<file path="config.mk">
export PLATFORM = ihp-sg13g2
export DESIGN_NAME = mipi_lane_hs_ctrl_flat
export DESIGN_NICKNAME = d
export VERILOG_FILES = /design/src/rtl/mipi_lane_hs_ctrl_if.sv /design/src/rtl/mipi_lane_hs_ctrl.sv /design/src/flat_wrapper.sv
export SDC_FILE = /design/constraint.sdc
export NUM_CORES = 1
export LEC_CHECK = 0
export BUFFER_PORTS_ARGS = -buffer_cell sg13g2_buf_2
export CAP_MARGIN = 15
export CORE_ASPECT_RATIO = 0.8
export CORE_MARGIN = 22
export CORE_UTILIZATION = 35
export DETAILED_ROUTE_END_ITERATION = 10
export SLEW_MARGIN = 0
export SYNTH_ARGS = -nofsm -noshare
export SYNTH_HDL_FRONTEND = slang
export SYNTH_SLANG_ARGS = --single-unit
</file>
<file path="constraint.sdc">
create_clock -name phy_clk -period 1.84 [get_ports phy_clk]
set_input_delay 0.276 -clock phy_clk [delete_from_list [all_inputs] [get_ports phy_clk]]
set_output_delay 0.276 -clock phy_clk [all_outputs]
set_load 0.1 [all_outputs]
</file>
<file path="src/rtl/mipi_lane_hs_ctrl_if.sv">
// Lane-side signal bundle for the HS-entry/exit sequencer.
// The pad/deserializer side drives through master; the sequencer uses slave.
interface mipi_lane_hs_ctrl_if;
  logic        enable;
  logic        mdp_lp;
  logic        mdn_lp;
  logic        sync_found;
  logic        lane_term_en;
  logic        hs_rx_en;
  logic        sync_search;
  logic        hs_active;
  logic        sot_pulse;
  logic        eot_pulse;
  logic        err_sot;
  logic        err_ctrl;
  logic        err_timeout;
  logic [1:0]  lp_state;
  logic [15:0] burst_count;

  modport master (
    output enable, mdp_lp, mdn_lp, sync_found,
    input  lane_term_en, hs_rx_en, sync_search, hs_active,
    input  sot_pulse, eot_pulse, err_sot, err_ctrl, err_timeout,
    input  lp_state, burst_count
  );

  modport slave (
    input  enable, mdp_lp, mdn_lp, sync_found,
    output lane_term_en, hs_rx_en, sync_search, hs_active,
    output sot_pulse, eot_pulse, err_sot, err_ctrl, err_timeout,
    output lp_state, burst_count
  );
endinterface

</file>
<file path="src/rtl/mipi_lane_hs_ctrl.sv">
// Per-lane D-PHY HS-entry/exit sequencer for the CSI-2 receive path.
//
// state      | meaning
// -----------+------------------------------------------------------------
// ST_STOP    | LP-11 idle, all HS enables off
// ST_HS_RQST | LP-01 seen, waiting for LP-00 bridge state
// ST_SETTLE  | termination + HS receiver on, waiting T_SETTLE_CYC
// ST_SYNC    | hunting for the sync byte, bounded by SYNC_TIMEOUT_CYC
// ST_HS      | burst in progress, ends on LP-11 or HS_TIMEOUT_CYC
// ST_ERR     | protocol error, parked until the lane returns to LP-11
//
// Every output is registered and decoded from the next state, so the
// enables and the one-cycle event pulses all change on the transition edge.
module mipi_lane_hs_ctrl #(
  parameter int T_SETTLE_CYC     = 12,
  parameter int SYNC_TIMEOUT_CYC = 64,
  parameter int HS_TIMEOUT_CYC   = 65535
) (
  input  logic                 phy_clk,
  input  logic                 resetb,
  mipi_lane_hs_ctrl_if.slave   bus
);

  typedef enum logic [2:0] {
    ST_STOP    = 3'd0,
    ST_HS_RQST = 3'd1,
    ST_SETTLE  = 3'd2,
    ST_SYNC    = 3'd3,
    ST_HS      = 3'd4,
    ST_ERR     = 3'd5
  } state_t;

  localparam logic [1:0] LP_00 = 2'b00;
  localparam logic [1:0] LP_01 = 2'b01;
  localparam logic [1:0] LP_10 = 2'b10;
  localparam logic [1:0] LP_11 = 2'b11;

  // Last count value of each timed state; the transition fires when the
  // counter already holds this value, i.e. after exactly N cycles in state.
  localparam logic [15:0] SETTLE_LAST = 16'(T_SETTLE_CYC - 1);
  localparam logic [15:0] SYNC_LAST   = 16'(SYNC_TIMEOUT_CYC - 1);
  localparam logic [15:0] HS_LAST     = 16'(HS_TIMEOUT_CYC - 1);

  logic [1:0]  lp_s1_q;
  logic [1:0]  lp_s2_q;

  state_t      state_q;
  state_t      state_nxt;
  logic [15:0] cnt_q;
  logic [15:0] cnt_nxt;
  logic [15:0] burst_cnt_q;
  logic [15:0] burst_cnt_nxt;

  logic        sot_nxt;
  logic        eot_nxt;
  logic        err_sot_nxt;
  logic        err_ctrl_nxt;
  logic        err_to_nxt;

  logic        term_nxt;
  logic        rx_nxt;
  logic        search_nxt;
  logic        active_nxt;

  logic        term_q;
  logic        rx_q;
  logic        search_q;
  logic        active_q;
  logic        sot_q;
  logic        eot_q;
  logic        err_sot_q;
  logic        err_ctrl_q;
  logic        err_to_q;

  // Two-flop synchronizer on the asynchronous LP comparator outputs; idles at LP-11.
  always_ff @(posedge phy_clk) begin
    if (!resetb) begin
      lp_s1_q <= LP_11;
      lp_s2_q <= LP_11;
    end else begin
      lp_s1_q <= {bus.mdp_lp, bus.mdn_lp};
      lp_s2_q <= lp_s1_q;
    end
  end

  // State, counters and registered outputs.
  always_ff @(posedge phy_clk) begin
    if (!resetb) begin
      state_q     <= ST_STOP;
      cnt_q       <= '0;
      burst_cnt_q <= '0;
      term_q      <= 1'b0;
      rx_q        <= 1'b0;
      search_q    <= 1'b0;
      active_q    <= 1'b0;
      sot_q       <= 1'b0;
      eot_q       <= 1'b0;
      err_sot_q   <= 1'b0;
      err_ctrl_q  <= 1'b0;
      err_to_q    <= 1'b0;
    end else begin
      state_q     <= state_nxt;
      cnt_q       <= cnt_nxt;
      burst_cnt_q <= burst_cnt_nxt;
      term_q      <= term_nxt;
      rx_q        <= rx_nxt;
      search_q    <= search_nxt;
      active_q    <= active_nxt;
      sot_q       <= sot_nxt;
      eot_q       <= eot_nxt;
      err_sot_q   <= err_sot_nxt;
      err_ctrl_q  <= err_ctrl_nxt;
      err_to_q    <= err_to_nxt;
    end
  end

  // Next-state logic: LP-11 always has priority over enable, sync and timeouts.
  always_comb begin
    state_nxt     = state_q;
    cnt_nxt       = cnt_q;
    burst_cnt_nxt = burst_cnt_q;
    sot_nxt       = 1'b0;
    eot_nxt       = 1'b0;
    err_sot_nxt   = 1'b0;
    err_ctrl_nxt  = 1'b0;
    err_to_nxt    = 1'b0;

    case (state_q)
      ST_STOP: begin
        cnt_nxt = '0;
        if (bus.enable) begin
          if (lp_s2_q == LP_01) begin
            state_nxt = ST_HS_RQST;
          end else if (lp_s2_q != LP_11) begin
            // Escape-mode and ULPS entry are not supported on this lane.
            state_nxt    = ST_ERR;
            err_ctrl_nxt = 1'b1;
          end
        end
      end

      ST_HS_RQST: begin
        cnt_nxt = '0;
        if (!bus.enable) begin
          state_nxt = ST_STOP;
        end else begin
          case (lp_s2_q)
            LP_00:   state_nxt = ST_SETTLE;
            LP_11:   state_nxt = ST_STOP;
            LP_10: begin
              state_nxt    = ST_ERR;
              err_ctrl_nxt = 1'b1;
            end
            default: state_nxt = ST_HS_RQST;
          endcase
        end
      end

      ST_SETTLE: begin
        if (lp_s2_q == LP_11) begin
          state_nxt    = ST_STOP;
          err_ctrl_nxt = 1'b1;
          cnt_nxt      = '0;
        end else if (!bus.enable) begin
          state_nxt = ST_STOP;
          cnt_nxt   = '0;
        end else if (cnt_q == SETTLE_LAST) begin
          state_nxt = ST_SYNC;
          cnt_nxt   = '0;
        end else begin
          cnt_nxt = cnt_q + 16'd1;
        end
      end

      ST_SYNC: begin
        if (lp_s2_q == LP_11) begin
          state_nxt    = ST_STOP;
          err_ctrl_nxt = 1'b1;
          cnt_nxt      = '0;
        end else if (!bus.enable) begin
          state_nxt = ST_STOP;
          cnt_nxt   = '0;
        end else if (bus.sync_found) begin
          state_nxt = ST_HS;
          sot_nxt   = 1'b1;
          cnt_nxt   = '0;
        end else if (cnt_q == SYNC_LAST) begin
          state_nxt   = ST_ERR;
          err_sot_nxt = 1'b1;
          cnt_nxt     = '0;
        end else begin
          cnt_nxt = cnt_q + 16'd1;
        end
      end

      ST_HS: begin
        // Enable is deliberately not checked: a started burst always completes.
        if (lp_s2_q == LP_11) begin
          state_nxt     = ST_STOP;
          eot_nxt       = 1'b1;
          burst_cnt_nxt = burst_cnt_q + 16'd1;
          cnt_nxt       = '0;
        end else if (cnt_q == HS_LAST) begin
          state_nxt  = ST_ERR;
          err_to_nxt = 1'b1;
          cnt_nxt    = '0;
        end else begin
          cnt_nxt = cnt_q + 16'd1;
        end
      end

      ST_ERR: begin
        cnt_nxt = '0;
        if (lp_s2_q == LP_11) begin
          state_nxt = ST_STOP;
        end
      end

      default: begin
        state_nxt = ST_STOP;
        cnt_nxt   = '0;
      end
    endcase
  end

  // Output decode from the next state so enables register on the transition edge.
  always_comb begin
    term_nxt   = 1'b0;
    rx_nxt     = 1'b0;
    search_nxt = 1'b0;
    active_nxt = 1'b0;
    case (state_nxt)
      ST_SETTLE: begin
        term_nxt = 1'b1;
        rx_nxt   = 1'b1;
      end
      ST_SYNC: begin
        term_nxt   = 1'b1;
        rx_nxt     = 1'b1;
        search_nxt = 1'b1;
      end
      ST_HS: begin
        term_nxt   = 1'b1;
        rx_nxt     = 1'b1;
        active_nxt = 1'b1;
      end
      default: begin
        term_nxt   = 1'b0;
        rx_nxt     = 1'b0;
        search_nxt = 1'b0;
        active_nxt = 1'b0;
      end
    endcase
  end

  assign bus.lane_term_en = term_q;
  assign bus.hs_rx_en     = rx_q;
  assign bus.sync_search  = search_q;
  assign bus.hs_active    = active_q;
  assign bus.sot_pulse    = sot_q;
  assign bus.eot_pulse    = eot_q;
  assign bus.err_sot      = err_sot_q;
  assign bus.err_ctrl     = err_ctrl_q;
  assign bus.err_timeout  = err_to_q;
  assign bus.lp_state     = lp_s2_q;
  assign bus.burst_count  = burst_cnt_q;

endmodule

</file>
<file path="src/flat_wrapper.sv">
// flat-port wrapper written by rule: the top's interface ports become plain ports
module mipi_lane_hs_ctrl_flat 
#(
  parameter int T_SETTLE_CYC     = 12,
  parameter int SYNC_TIMEOUT_CYC = 64,
  parameter int HS_TIMEOUT_CYC   = 65535
)
  (phy_clk, resetb, bus_enable, bus_mdp_lp, bus_mdn_lp, bus_sync_found, bus_lane_term_en, bus_hs_rx_en, bus_sync_search, bus_hs_active, bus_sot_pulse, bus_eot_pulse, bus_err_sot, bus_err_ctrl, bus_err_timeout, bus_lp_state, bus_burst_count);
  mipi_lane_hs_ctrl_if bus_i ();
  input  logic phy_clk;
  input  logic resetb;
  input wire logic [$bits(bus_i.enable)-1:0] bus_enable;
  input wire logic [$bits(bus_i.mdp_lp)-1:0] bus_mdp_lp;
  input wire logic [$bits(bus_i.mdn_lp)-1:0] bus_mdn_lp;
  input wire logic [$bits(bus_i.sync_found)-1:0] bus_sync_found;
  output wire logic [$bits(bus_i.lane_term_en)-1:0] bus_lane_term_en;
  output wire logic [$bits(bus_i.hs_rx_en)-1:0] bus_hs_rx_en;
  output wire logic [$bits(bus_i.sync_search)-1:0] bus_sync_search;
  output wire logic [$bits(bus_i.hs_active)-1:0] bus_hs_active;
  output wire logic [$bits(bus_i.sot_pulse)-1:0] bus_sot_pulse;
  output wire logic [$bits(bus_i.eot_pulse)-1:0] bus_eot_pulse;
  output wire logic [$bits(bus_i.err_sot)-1:0] bus_err_sot;
  output wire logic [$bits(bus_i.err_ctrl)-1:0] bus_err_ctrl;
  output wire logic [$bits(bus_i.err_timeout)-1:0] bus_err_timeout;
  output wire logic [$bits(bus_i.lp_state)-1:0] bus_lp_state;
  output wire logic [$bits(bus_i.burst_count)-1:0] bus_burst_count;
  assign bus_i.enable = bus_enable;
  assign bus_i.mdp_lp = bus_mdp_lp;
  assign bus_i.mdn_lp = bus_mdn_lp;
  assign bus_i.sync_found = bus_sync_found;
  assign bus_lane_term_en = bus_i.lane_term_en;
  assign bus_hs_rx_en = bus_i.hs_rx_en;
  assign bus_sync_search = bus_i.sync_search;
  assign bus_hs_active = bus_i.hs_active;
  assign bus_sot_pulse = bus_i.sot_pulse;
  assign bus_eot_pulse = bus_i.eot_pulse;
  assign bus_err_sot = bus_i.err_sot;
  assign bus_err_ctrl = bus_i.err_ctrl;
  assign bus_err_timeout = bus_i.err_timeout;
  assign bus_lp_state = bus_i.lp_state;
  assign bus_burst_count = bus_i.burst_count;
  mipi_lane_hs_ctrl #(.T_SETTLE_CYC(T_SETTLE_CYC), .SYNC_TIMEOUT_CYC(SYNC_TIMEOUT_CYC), .HS_TIMEOUT_CYC(HS_TIMEOUT_CYC)) u_core (.phy_clk(phy_clk), .resetb(resetb), .bus(bus_i));
endmodule
</file>
After elaboration in Yosys (flattened, before gate mapping). Index checks and enable logic that the tools add are counted. W data, S select, Z words.

Logic and storage cells: 82. Flip-flop bits (word level): 47. Input port bits: 6. Output and inout bits: 27.

Muxes and demuxes: 39. Equal/unequal tests: 15. $add $sub $neg: 2. Bitwise gates (word level): 4. Reduce and logical (&&, ||, !) cells: 9.

Operators by type and width (count): $mux W16 (9); $pmux W16 S3 (1); $mux W3 (14); $add A16 B1 Y16 const B (2); $pmux W3 S6 (1); $eq A16 B16 Y1 const B (1); $eq A16 B4 Y1 const B (1); $eq A16 B6 Y1 const B (1); $eq A3 B2 Y1 const B (4); $mux W1 (12); $eq A3 B3 Y1 const B (3); $pmux W3 S3 (1); $reduce_or A3 Y1 (2); $reduce_or A5 Y1 (1); $eq A2 B2 Y1 const B (2); $not A1 Y1 (4); $reduce_and A2 Y1 (2); $reduce_or A4 Y1 (1); $eq A3 B1 Y1 const B (1); $logic_not A3 Y1 (1); $pmux W1 S3 (1); $eq A2 B1 Y1 const B (1); $logic_not A2 Y1 (1); $ne A2 B2 Y1 const B (1); $reduce_or A2 Y1 (1).

Logic depth before layout (Yosys ltp). Gate-level depths: netlist of the first run.

Depth after elaboration: 9. Depth in mapped cells: 7. Depth with buffers taken out: 6.

Least setup slack after synthesis of the first run. Ideal clock, no wire load.

Path kind: register to register. From: register u_core.lp_s2_q[0] (netlist: u_core.bus.lp_state[0]). To: register u_core.burst_cnt_q[12] (netlist: u_core.bus.burst_count[12]). Cell stages (with the launch flop): 8. Slack: 0.254 ns. Period minus slack after synthesis: 1.586 ns. Data required time: 1.716 ns. Path buffers: 1. Setup time: 0.124 ns. Data arrival time: 1.462 ns. Cells stage by stage: dfrbpq_1 nand2_1 nor4_2 nand4_1 buf_4 nor3_1 xnor2_1 nor2_1.

Cells in the longest elaborated chain, start to end: 2.

RTL lines: start, declared (line mipi_lane_hs_ctrl.sv:45) `logic [1:0] lp_s2_q;`; start signal, assigned (line mipi_lane_hs_ctrl.sv:82) `lp_s2_q <= lp_s1_q;`; $eq A2 B2 Y1 (line mipi_lane_hs_ctrl.sv:198) `if (lp_s2_q == LP_11) begin`; $reduce_and A2 Y1 (no line); end signal, assigned (line mipi_lane_hs_ctrl.sv:104) `burst_cnt_q <= burst_cnt_nxt;`; end, declared (line mipi_lane_hs_ctrl.sv:51) `logic [15:0] burst_cnt_q;`.

Every way passes these cells. A chain may end at the register's enable or synchronous reset.

Final worst setup path of the first run.
From: register u_core.lp_s2_q[0] (netlist: u_core.bus.lp_state[0]). To: register u_core.burst_cnt_q[13] (netlist: u_core.bus.burst_count[13]).

Same word-level chain as after synthesis.

==> results.sh, run 1 <==
export IMPL_crit_fanout=7
export IMPL_crit_arrival_ns=1.57
export IMPL_setup_tns_ns=0
export IMPL_yosys_area_top_type_share_pct=54.0
export IMPL_ir_drop_mv=5.85
export IMPL_antenna_cells=0
export IMPL_period_needed_ns=1.45
export IMPL_grt_max_degree=9
export IMPL_placed_cell_area_um2=4850
export IMPL_fp_row_count=25
export IMPL_final_hold_violation_count=0
export IMPL_synth_most_common_cell="dfrbpq_1"
export IMPL_syn_area_um2=4260
export IMPL_ys_types=31
export IMPL_syn2layout_area_growth_pct=16.9
export IMPL_synth_commonest_cells="dfrbpq_1, nor2_1, xnor2_1"
export IMPL_drive_gt1_share_pct=14.2
export IMPL_timing_fmax_mhz=688
export IMPL_cp_end_kind="register"
export IMPL_drt_initial_drc_count=59
export IMPL_use_metal2_pct=9.43
export IMPL_hold_path_class="input port to register"
export IMPL_fin_area_um2=4980
export IMPL_grt_antenna_before_repair=0
export IMPL_drt_wl_total_um=6600
export IMPL_synth_seq_cells=47
export IMPL_grtUsagemetal3_pct=6.89
export IMPL_slew_viol_final=0
export IMPL_synth_main_ff_cell="dfrbpq_1"
export IMPL_relSlewSlack_pct=86.5
export IMPL_nFillCells=724
export IMPL_crit_path_cell_trace="nand2_1 > nor4_2 > nand4_1 > buf_1 > nor3_1 > xnor2_1 > nor2_1"
export IMPL_final_antenna_net_count=0
export IMPL_clockRootBuffer="buf_4"
export IMPL_vias_per_cell=5.28
export IMPL_wl_per_cell_um=19.9
export IMPL_total_power_mw=1.83
export IMPL_synth_cells=243
export IMPL_synth_warning_count=1
export IMPL_cts_buffer_depth=2
export IMPL_nNetsFinal=338
export IMPL_vias=1747
export IMPL_grt_overflow_total=0
export IMPL_setup_viol=0
export IMPL_grt_pass1_vias=1842
export IMPL_criticalPathCategory="register to register"
export IMPL_fp_coreArea_um2=11600
export IMPL_power_density_nw_per_um2=366
export IMPL_hold_buffers=0
export IMPL_use_metal4_pct=0
export IMPL_first_pass_iters=4
export IMPL_worstMarginPinSlew_ns=0.338
export IMPL_cts_htree_levels=3
export IMPL_leakagePower_nw=428
export IMPL_ys_top_cells_by_area="dfrbpq_1, xnor2_1, nor2_1"
export IMPL_yosysTopAreaCell="dfrbpq_1"
export IMPL_tapcell_inserted=0
export IMPL_fin_skew_ns=0.00357
export IMPL_start_kind="register"
export IMPL_port_buffer_count=32
export IMPL_ys_seq_area_share_pct=54.0
export IMPL_drv_fanout=0
export IMPL_io_pins=33
export IMPL_cts_setup_buffers=0
export IMPL_start_util_pct=36.7
export IMPL_ctsResizeCount=0
export IMPL_track_usage_pct=4.00
export IMPL_grt_pass1_wl_um=10700
export IMPL_avgSynthCellArea_um2=17.5
export IMPL_cts_tree="built"
export IMPL_place_congestion=0.497
export IMPL_max_stage_delay_ns=0.27
export IMPL_remaining_drc_errors=0
export IMPL_rrSetupSlack_ns=0.39
export IMPL_dp_hpwl_um=5160
export IMPL_rsz0062_at_grt="no"
export IMPL_critPathSlowestCell="dfrbpq_1"
export IMPL_top_usage_layer="Metal2"
export IMPL_die_h_um=143
export IMPL_clk_latency_ns=0.23
export IMPL_postLayoutCoreUtil_pct=42.9
export IMPL_dieArea_um2=23900
export IMPL_numCtsBuffers=9
export IMPL_cp_required_ns=1.95
export IMPL_drv_cap=0
export IMPL_clk_pin_slew_ns=0.05
export IMPL_run_status="completed"
export IMPL_clock_sinks=47
export IMPL_die_w_um=167
export IMPL_timing_final_crit_share_pct=79.0
==> per-stage QoR <==
stage / hold slack, ns / std cells / worst slack, ns
5_1_grt: 0.173 / 331 / 0.207
3_5_place_dp: 0.255 / 321 / 0.357
2_1_floorplan: 0.253 / 289 / 0.254
3_3_place_gp: 0.257 / 321 / 0.411
6_report: 0.201 / 331 / 0.386
4_1_cts: 0.193 / 331 / 0.393
==> registers in the layout, summed over array words and instances, names as in the netlist <==
name / flops
u_core.lp_s1_q: 2
u_core.bus.err_timeout: 1
u_core.bus.err_ctrl: 1
u_core.bus.sot_pulse: 1
u_core.state_q: 3
u_core.bus.sync_search: 1
u_core.bus.lp_state: 2
u_core.bus.eot_pulse: 1
u_core.bus.err_sot: 1
u_core.bus.burst_count: 16
u_core.cnt_q: 16
u_core.bus.lane_term_en: 1
u_core.bus.hs_active: 1
==> worst max-delay path: cells and delay by family (launching register included) <==
family,cells,cell delay (ns)
XOR/XNOR,1,0.12
AND/OR/NAND/NOR,5,0.78
flip-flops,1,0.27
buffers and inverters,1,0.17
==> layer usage <==
layer / routed length, um / part of all wire [%] / up-vias
Metal5: 5 / 0.076 / -
Metal4: 29 / 0.44 / 2
Metal3: 3220 / 49 / 12
Metal2: 3340 / 51 / 765
Metal1: - / - / 968
==> layout by cell type (no fill, tap or decap) <==
cell      Yosys  layout
xnor2_1      21      21
nor4_2        3       3
nand4_1       6       6
xor2_1       10      10
buf_1         4       7
nand3_1       7       7
a21oi_1       6       6
a21o_2        1       1
dfrbpq_1     47      47
o21ai_1       4       4
tiehi         1      47
and2_1       12      12
and3_1        2       2
nor2b_1       8       8
or4_1         2       2
nor3_2        1       1
a22oi_1       2       2
a221oi_1      3       3
nand2b_2      1       1
or2_1         1       1
nand2_1      18      18
nand3b_1      1       1
buf_4         1       9
nor3_1        9       9
buf_2         0      32
and4_1        3       3
nor4_1        3       3
a21o_1        1       1
nor2_1       39      39
inv_1        12      13
nand2b_1     12      12
==> final timing paths <==
check / startpoint / endpoint / cells past startpoint
worst max register to register: u_core.bus.lp_state[0]$_SDFF_PN1_ / u_core.bus.burst_count[13]$_SDFFE_PN0P_ / 7
worst min-delay path: bus_mdn_lp / u_core.lp_s1_q[0]$_SDFF_PN1_ / 2
worst max-delay path: u_core.bus.lp_state[0]$_SDFF_PN1_ / u_core.bus.burst_count[13]$_SDFFE_PN0P_ / 7
worst min register to register: u_core.lp_s1_q[0]$_SDFF_PN1_ / u_core.bus.lp_state[0]$_SDFF_PN1_ / 1
==> area by class of cell <==
class                           instances  area, um^2  share of cell area, %
Timing Repair Buffer                   39         341                   6.85
Multi-Input combinational cell        176        1800                   36.1
Sequential cell                        47        2300                   46.2
Inverter                               12        65.3                   1.31
Clock buffer                            9         131                   2.62
Tie cell                               47         341                   6.85
Clock inverter                          1        5.44                  0.109
==> power by group <==
part / switching (mW) / internal (mW)
sequential: 0.00392 / 1.38
clock: 0.209 / 0.181
combinational: 0.0396 / 0.0139
==> cells by family after synthesis <==
logic type | after synthesis | synth area share, %
compound gates | 17 | 4.30
other cells | 1 | 0.170
buf+inv | 19 | 3.66
flops | 47 | 54.0
simple gates | 128 | 27.3
xor+xnor | 31 | 10.6
Note: power is estimated with default switching activity, not from simulation.
==> run 2: changes to the inputs <==
==> constraint.sdc (replaced) <==
create_clock -name phy_clk -period 1.5 [get_ports phy_clk]
set_input_delay 0.225 -clock phy_clk [delete_from_list [all_inputs] [get_ports phy_clk]]
set_output_delay 0.225 -clock phy_clk [all_outputs]
set_load 0.1 [all_outputs]
==> run 2 against run 1 <==
Against the previous run:
- final cell count grew 3.0%
- clock-buffer cell count grew 6
- sequential power grew 22%
- sequential share of layout area shrank 0.69 points
- clock skew grew 0.0038 ns
- clock power grew 39%
- core utilization grew 0.72 points
- routed wire length grew 2.2%
- setup slack lost 0.22 ns
- critical path depth is the same
- cell area grew 1.7%
==> results.sh, run 2 (synthesis gave the netlist of run 1 again) <==
export IMPL_run_status="completed"
export IMPL_die_w_um=167
export IMPL_power_frac_seq_pct=73.6
export IMPL_crit_path_cell_trace="nor2b_1 > and3_1 > nor2b_1 > a22oi_1 > a21o_2 > buf_4 > nor2_1"
export IMPL_timing_fmax_mhz=748
export IMPL_crit_fanout=8
export IMPL_cts_buffer_depth=2
export IMPL_post_place_ws_ns=0.137
export IMPL_leakagePower_nw=423
export IMPL_cp_top_family="simple AND/OR/NAND/NOR gates"
export IMPL_switching_share_pct=14.2
export IMPL_nFillCells=720
export IMPL_nNetsFinal=342
export IMPL_start_kind="register"
export IMPL_relSlewSlack_pct=90.3
export IMPL_final_common_cell="tiehi"
export IMPL_clk_latency_ns=0.23
export IMPL_antenna_cells=0
export IMPL_tapcell_inserted=0
export IMPL_start_util_pct=36.7
export IMPL_fp_row_count=25
export IMPL_drt_initial_drc_count=83
export IMPL_vias=1763
export IMPL_multiInputGateArea_um2=1800
export IMPL_worstMarginPinSlew_ns=0.243
export IMPL_drive_gt1_share_pct=14.7
export IMPL_clk_pin_slew_ns=0.05
export IMPL_internal_power_mw=1.97
export IMPL_place_congestion=0.497
export IMPL_criticalPathCategory="register to register"
export IMPL_setup_viol=0
export IMPL_cp_end_kind="register"
export IMPL_first_pass_iters=4
export IMPL_hold_path_class="input port to register"
export IMPL_crit_arrival_ns=1.44
export IMPL_slew_viol_final=0
export IMPL_grt_pass1_wl_um=10800
export IMPL_clockRootBuffer="buf_4"
export IMPL_vias_per_cell=5.17
export IMPL_register_area_um2=2310
export IMPL_p_comb_share_pct=2.9
export IMPL_cp_common_cell="nor2b_1"
export IMPL_port_buffer_count=32
export IMPL_track_usage_pct=4.02
export IMPL_clock_sinks=47
export IMPL_fin_skew_ns=0.00740
export IMPL_final_hold_violation_count=0
export IMPL_dp_hpwl_um=5340
export IMPL_dieArea_um2=23900
export IMPL_wl_per_cell_um=19.8
export IMPL_critPathSlowestCell="dfrbpq_1"
export IMPL_grt_pass1_vias=1847
export IMPL_hold_buffers=0
export IMPL_drv_fanout=0
export IMPL_setup_tns_ns=0
export IMPL_power_density_nw_per_um2=455
export IMPL_switchingPower_mw=0.328
export IMPL_die_h_um=143
export IMPL_power_frac_clock_pct=23.6
export IMPL_cts_htree_levels=3
export IMPL_remaining_drc_errors=0
export IMPL_io_pins=33
export IMPL_drt_wl_total_um=6750
export IMPL_fp_coreArea_um2=11600
export IMPL_numCtsBuffers=9
export IMPL_grt_max_degree=9
export IMPL_final_cell_mix="tiehi, dfrbpq_1, nor2_1"
export IMPL_crit_buf_inv=1
export IMPL_cts_tree="built"
export IMPL_ir_drop_mv=7.04
export IMPL_cp_required_ns=1.61
export IMPL_drv_cap=0
export IMPL_syn2layout_area_growth_pct=18.9
export IMPL_grt_antenna_before_repair=0
export IMPL_final_antenna_net_count=0
export IMPL_worst_slack_ns=0.163
export IMPL_rsz0062_at_grt="no"
export IMPL_max_stage_delay_ns=0.26
export IMPL_period_needed_ns=1.34
export IMPL_grt_overflow_total=0
export IMPL_timing_final_crit_share_pct=89.2
run 2: layer usage:
layer | wire length [um] | vias up | global-route usage, % | part of all wire [%]
Metal5 | 0 | - | 0 | 0
Metal4 | 226 | 0 | 0 | 3.3
Metal3 | 3090 | 35 | 6.60 | 46
Metal2 | 3430 | 742 | 9.94 | 51
Metal1 | - | 986 | - | -
run 2: power by group through the flow:
| stage | combinational (mW) | sequential, mW | clock [mW] |
|---|---|---|---|
| detailed placement | 0.0656 | 1.72 | 0 |
| global placement | 0.0647 | 1.72 | 0 |
| floorplan | 0.0364 | 1.73 | 0 |
| finish | 0.0662 | 1.69 | 0.542 |
| global route | 0.0741 | 1.69 | 0.610 |
| CTS | 0.0658 | 1.69 | 0.565 |
run 2: worst paths after layout:
kind | startpoint | endpoint | slack, ns | cells past startpoint
hold / removal | bus_mdn_lp | u_core.lp_s1_q[0]$_SDFF_PN1_ | 0.15 | 2
setup reg to reg | u_core.state_q[2]$_SDFF_PN0_ | u_core.cnt_q[15]$_SDFF_PN0_ | 0.16 | 7
hold reg to reg | u_core.lp_s1_q[1]$_SDFF_PN1_ | u_core.bus.lp_state[1]$_SDFF_PN1_ | 0.27 | 1
setup / recovery | u_core.state_q[2]$_SDFF_PN0_ | u_core.cnt_q[15]$_SDFF_PN0_ | 0.16 | 7
run 2: final cells by class:
| type | instances | share of cell area (%) |
|---|---|---|
| timing repair buffer | 43 | 7.45 |
| multi-input combinational | 176 | 35.5 |
| clock buffer | 15 | 3.44 |
| tie | 47 | 6.73 |
| sequential | 47 | 45.5 |
| inverter | 12 | 1.29 |
| clock inverter | 1 | 0.107 |
run 2: through the flow:
step / cell area, um^2 / util (%) / instances / power [mW] / hold WS [ns]
finish: 5070 / 43.6 / 341 / 2.30 / 0.154
global route: 5070 / 43.6 / 341 / 2.38 / 0.135
CTS: 5060 / 43.6 / 340 / 2.32 / 0.143
detailed placement: 4880 / 42.0 / 324 / 1.78 / 0.257
global placement: 4880 / 42.0 / 324 / 1.78 / 0.257
floorplan: 4600 / - / 289 / 1.77 / 0.253
run 2: timing repair:
item / CTS / global route
resized for setup: 0 / 0
setup endpoints to repair: 0 / 8
setup buffers: 0 / 1
==> run 3: changes to the inputs <==
--- a/config.mk
+++ b/config.mk
@@ -11,6 +11,7 @@
 export CORE_MARGIN = 22
 export CORE_UTILIZATION = 35
 export DETAILED_ROUTE_END_ITERATION = 10
+export PLACE_DENSITY_LB_ADDON = 0.12
 export SLEW_MARGIN = 0
 export SYNTH_ARGS = -nofsm -noshare
 export SYNTH_HDL_FRONTEND = slang
==> constraint.sdc (replaced) <==
create_clock -name phy_clk -period 1.5 [get_ports phy_clk]
set_input_delay 0.225 -clock phy_clk [delete_from_list [all_inputs] [get_ports phy_clk]]
set_output_delay 0.225 -clock phy_clk [all_outputs]
set_load 0.02 [all_outputs]
==> run 3 against run 2 <==
Against the previous run:
- cell area down 0.61%
- clock-buffer cell count down 6
- final cell count down 1.5%
- first-iteration DRC count down 1.2%
- critical path type unchanged
- non-clock buffer count up 1
- clock skew down 0.0014 ns
- routed wire length about the same
- total power down 2.8%
- maximum frequency down 2.7%
- setup slack worse by 0.037 ns
==> results.sh, run 3 (synthesis gave the netlist of run 1 again) <==
export IMPL_crit_fanout=8
export IMPL_cts_buffer_depth=2
export IMPL_final_antenna_net_count=0
export IMPL_crit_arrival_ns=1.48
export IMPL_ir_drop_mv=4.40
export IMPL_final_hold_violation_count=0
export IMPL_grt_overflow_total=0
export IMPL_io_pins=33
export IMPL_cp_common_cell="nor2b_1"
export IMPL_setup_viol=0
export IMPL_hold_path_class="input port to register"
export IMPL_topRoutingLayerUsed="Metal4"
export IMPL_clock_sinks=47
export IMPL_cts_tree="built"
export IMPL_drv_fanout=0
export IMPL_die_w_um=167
export IMPL_tapcell_inserted=0
export IMPL_clk_latency_ns=0.23
export IMPL_leakagePower_nw=422
export IMPL_final_cell_mix="dfrbpq_1, tiehi, nor2_1"
export IMPL_fin_skew_ns=0.00600
export IMPL_nNetsFinal=343
export IMPL_slew_viol_final=0
export IMPL_rsz0062_at_grt="no"
export IMPL_wl_metal4_um=7
export IMPL_dieArea_um2=23900
export IMPL_first_pass_iters=4
export IMPL_clockRootBuffer="buf_4"
export IMPL_drt_wl_total_um=6740
export IMPL_critPathSlowestCell="dfrbpq_1"
export IMPL_ctsResizeCount=0
export IMPL_postLayoutCoreUtil_pct=43.4
export IMPL_start_kind="register"
export IMPL_syn2layout_area_growth_pct=18.1
export IMPL_antenna_cells=0
export IMPL_cts_setup_buffers=0
export IMPL_relSlewSlack_pct=89.7
export IMPL_port_buffer_count=32
export IMPL_cts_htree_levels=3
export IMPL_wl_per_cell_um=20.1
export IMPL_hold_buffers=0
export IMPL_die_h_um=143
export IMPL_drt_metal2_wl_um=3670
export IMPL_drive_gt1_share_pct=14.3
export IMPL_grt_antenna_before_repair=0
export IMPL_fin_hold_ws_ns=0.150
export IMPL_remaining_drc_errors=0
export IMPL_run_status="completed"
export IMPL_vias=1678
export IMPL_dp_hpwl_um=5160
export IMPL_place_congestion=0.492
export IMPL_grt_max_degree=9
export IMPL_cp_end_kind="register"
export IMPL_crit_path_cell_trace="nor2b_1 > and3_1 > nor2b_1 > inv_1 > a21o_2 > buf_8 > nor2_1"
export IMPL_period_needed_ns=1.37
export IMPL_grt_pass1_vias=1702
export IMPL_grt_pass1_wl_um=10400
export IMPL_setup_tns_ns=0
export IMPL_vias_per_cell=4.99
export IMPL_clk_pin_slew_ns=0.05
export IMPL_cp_required_ns=1.61
export IMPL_fp_coreArea_um2=11600
export IMPL_dr_wl_metal3_um=3070
export IMPL_drt_initial_drc_count=82
export IMPL_fp_row_count=25
export IMPL_timing_fmax_mhz=728
export IMPL_power_density_nw_per_um2=445
export IMPL_criticalPathCategory="register to register"
export IMPL_track_usage_pct=3.97
export IMPL_start_util_pct=36.7
export IMPL_numCtsBuffers=9
export IMPL_max_stage_delay_ns=0.26
export IMPL_timing_final_crit_share_pct=91.6
export IMPL_rrSetupSlack_ns=0.13
export IMPL_drv_cap=0
export IMPL_worstMarginPinSlew_ns=0.259
-- run 3: cell types whose count changed in the layout (fill, tap and decap cells not counted), sizes merged --
| cell | before | now |
|---|---|---|
| buf | 58 | 53 |
-- run 3: layout make-up --
| type | count | area (um^2) |
|---|---|---|
| repair buffers | 44 | 394 |
| inverters | 12 | 65.3 |
| clock inverters | 1 | 5.44 |
| flip-flops and latches | 47 | 2300 |
| multi-input cells | 176 | 1800 |
| fillers | 733 | 6580 |
| tie cells | 47 | 341 |
| clock buffers | 9 | 131 |
-- run 3: worst paths after layout --
path | to | from | cells after the start
setup / recovery | u_core.cnt_q[13]$_SDFF_PN0_ | u_core.state_q[2]$_SDFF_PN0_ | 7
setup reg to reg | u_core.cnt_q[13]$_SDFF_PN0_ | u_core.state_q[2]$_SDFF_PN0_ | 7
hold / removal | u_core.lp_s1_q[1]$_SDFF_PN1_ | bus_mdp_lp | 2
hold reg to reg | u_core.bus.lp_state[0]$_SDFF_PN1_ | u_core.lp_s1_q[0]$_SDFF_PN1_ | 1
-- run 3: metrics by stage --
| stage | setup WS, ns | cells | area (um^2) | total power, mW |
|---|---|---|---|---|
| 2_1_floorplan | 0.255 | 289 | 4600 | 1.75 |
| 3_3_place_gp | 0.165 | 326 | 4900 | 1.77 |
| 3_5_place_dp | 0.122 | 326 | 4900 | 1.77 |
| 4_1_cts | 0.132 | 336 | 5030 | 2.27 |
| 5_1_grt | 0.0189 | 336 | 5030 | 2.32 |
| 6_report | 0.126 | 336 | 5030 | 2.24 |
-- run 3: critical path, delay by kind of cell (launching register included) --
family	cells	cell delay, ns
flops	1	0.26
simple gates	4	0.64
buf+inv	2	0.16
compound gates	1	0.18
-- run 3: where the power goes --
part / total [mW] / switching (mW) / internal (mW)
Combinational: 0.0534 / 0.0358 / 0.0176
Sequential: 1.69 / 0.00435 / 1.69
Clock: 0.492 / 0.269 / 0.223
Total: 2.24 / 0.309 / 1.93
-- run 3: per-layer routing --
layer	track usage, %	up-vias
Metal2	9.28	696
Metal5	0	-
Metal1	-	976
Metal3	6.89	6
Metal4	0	0
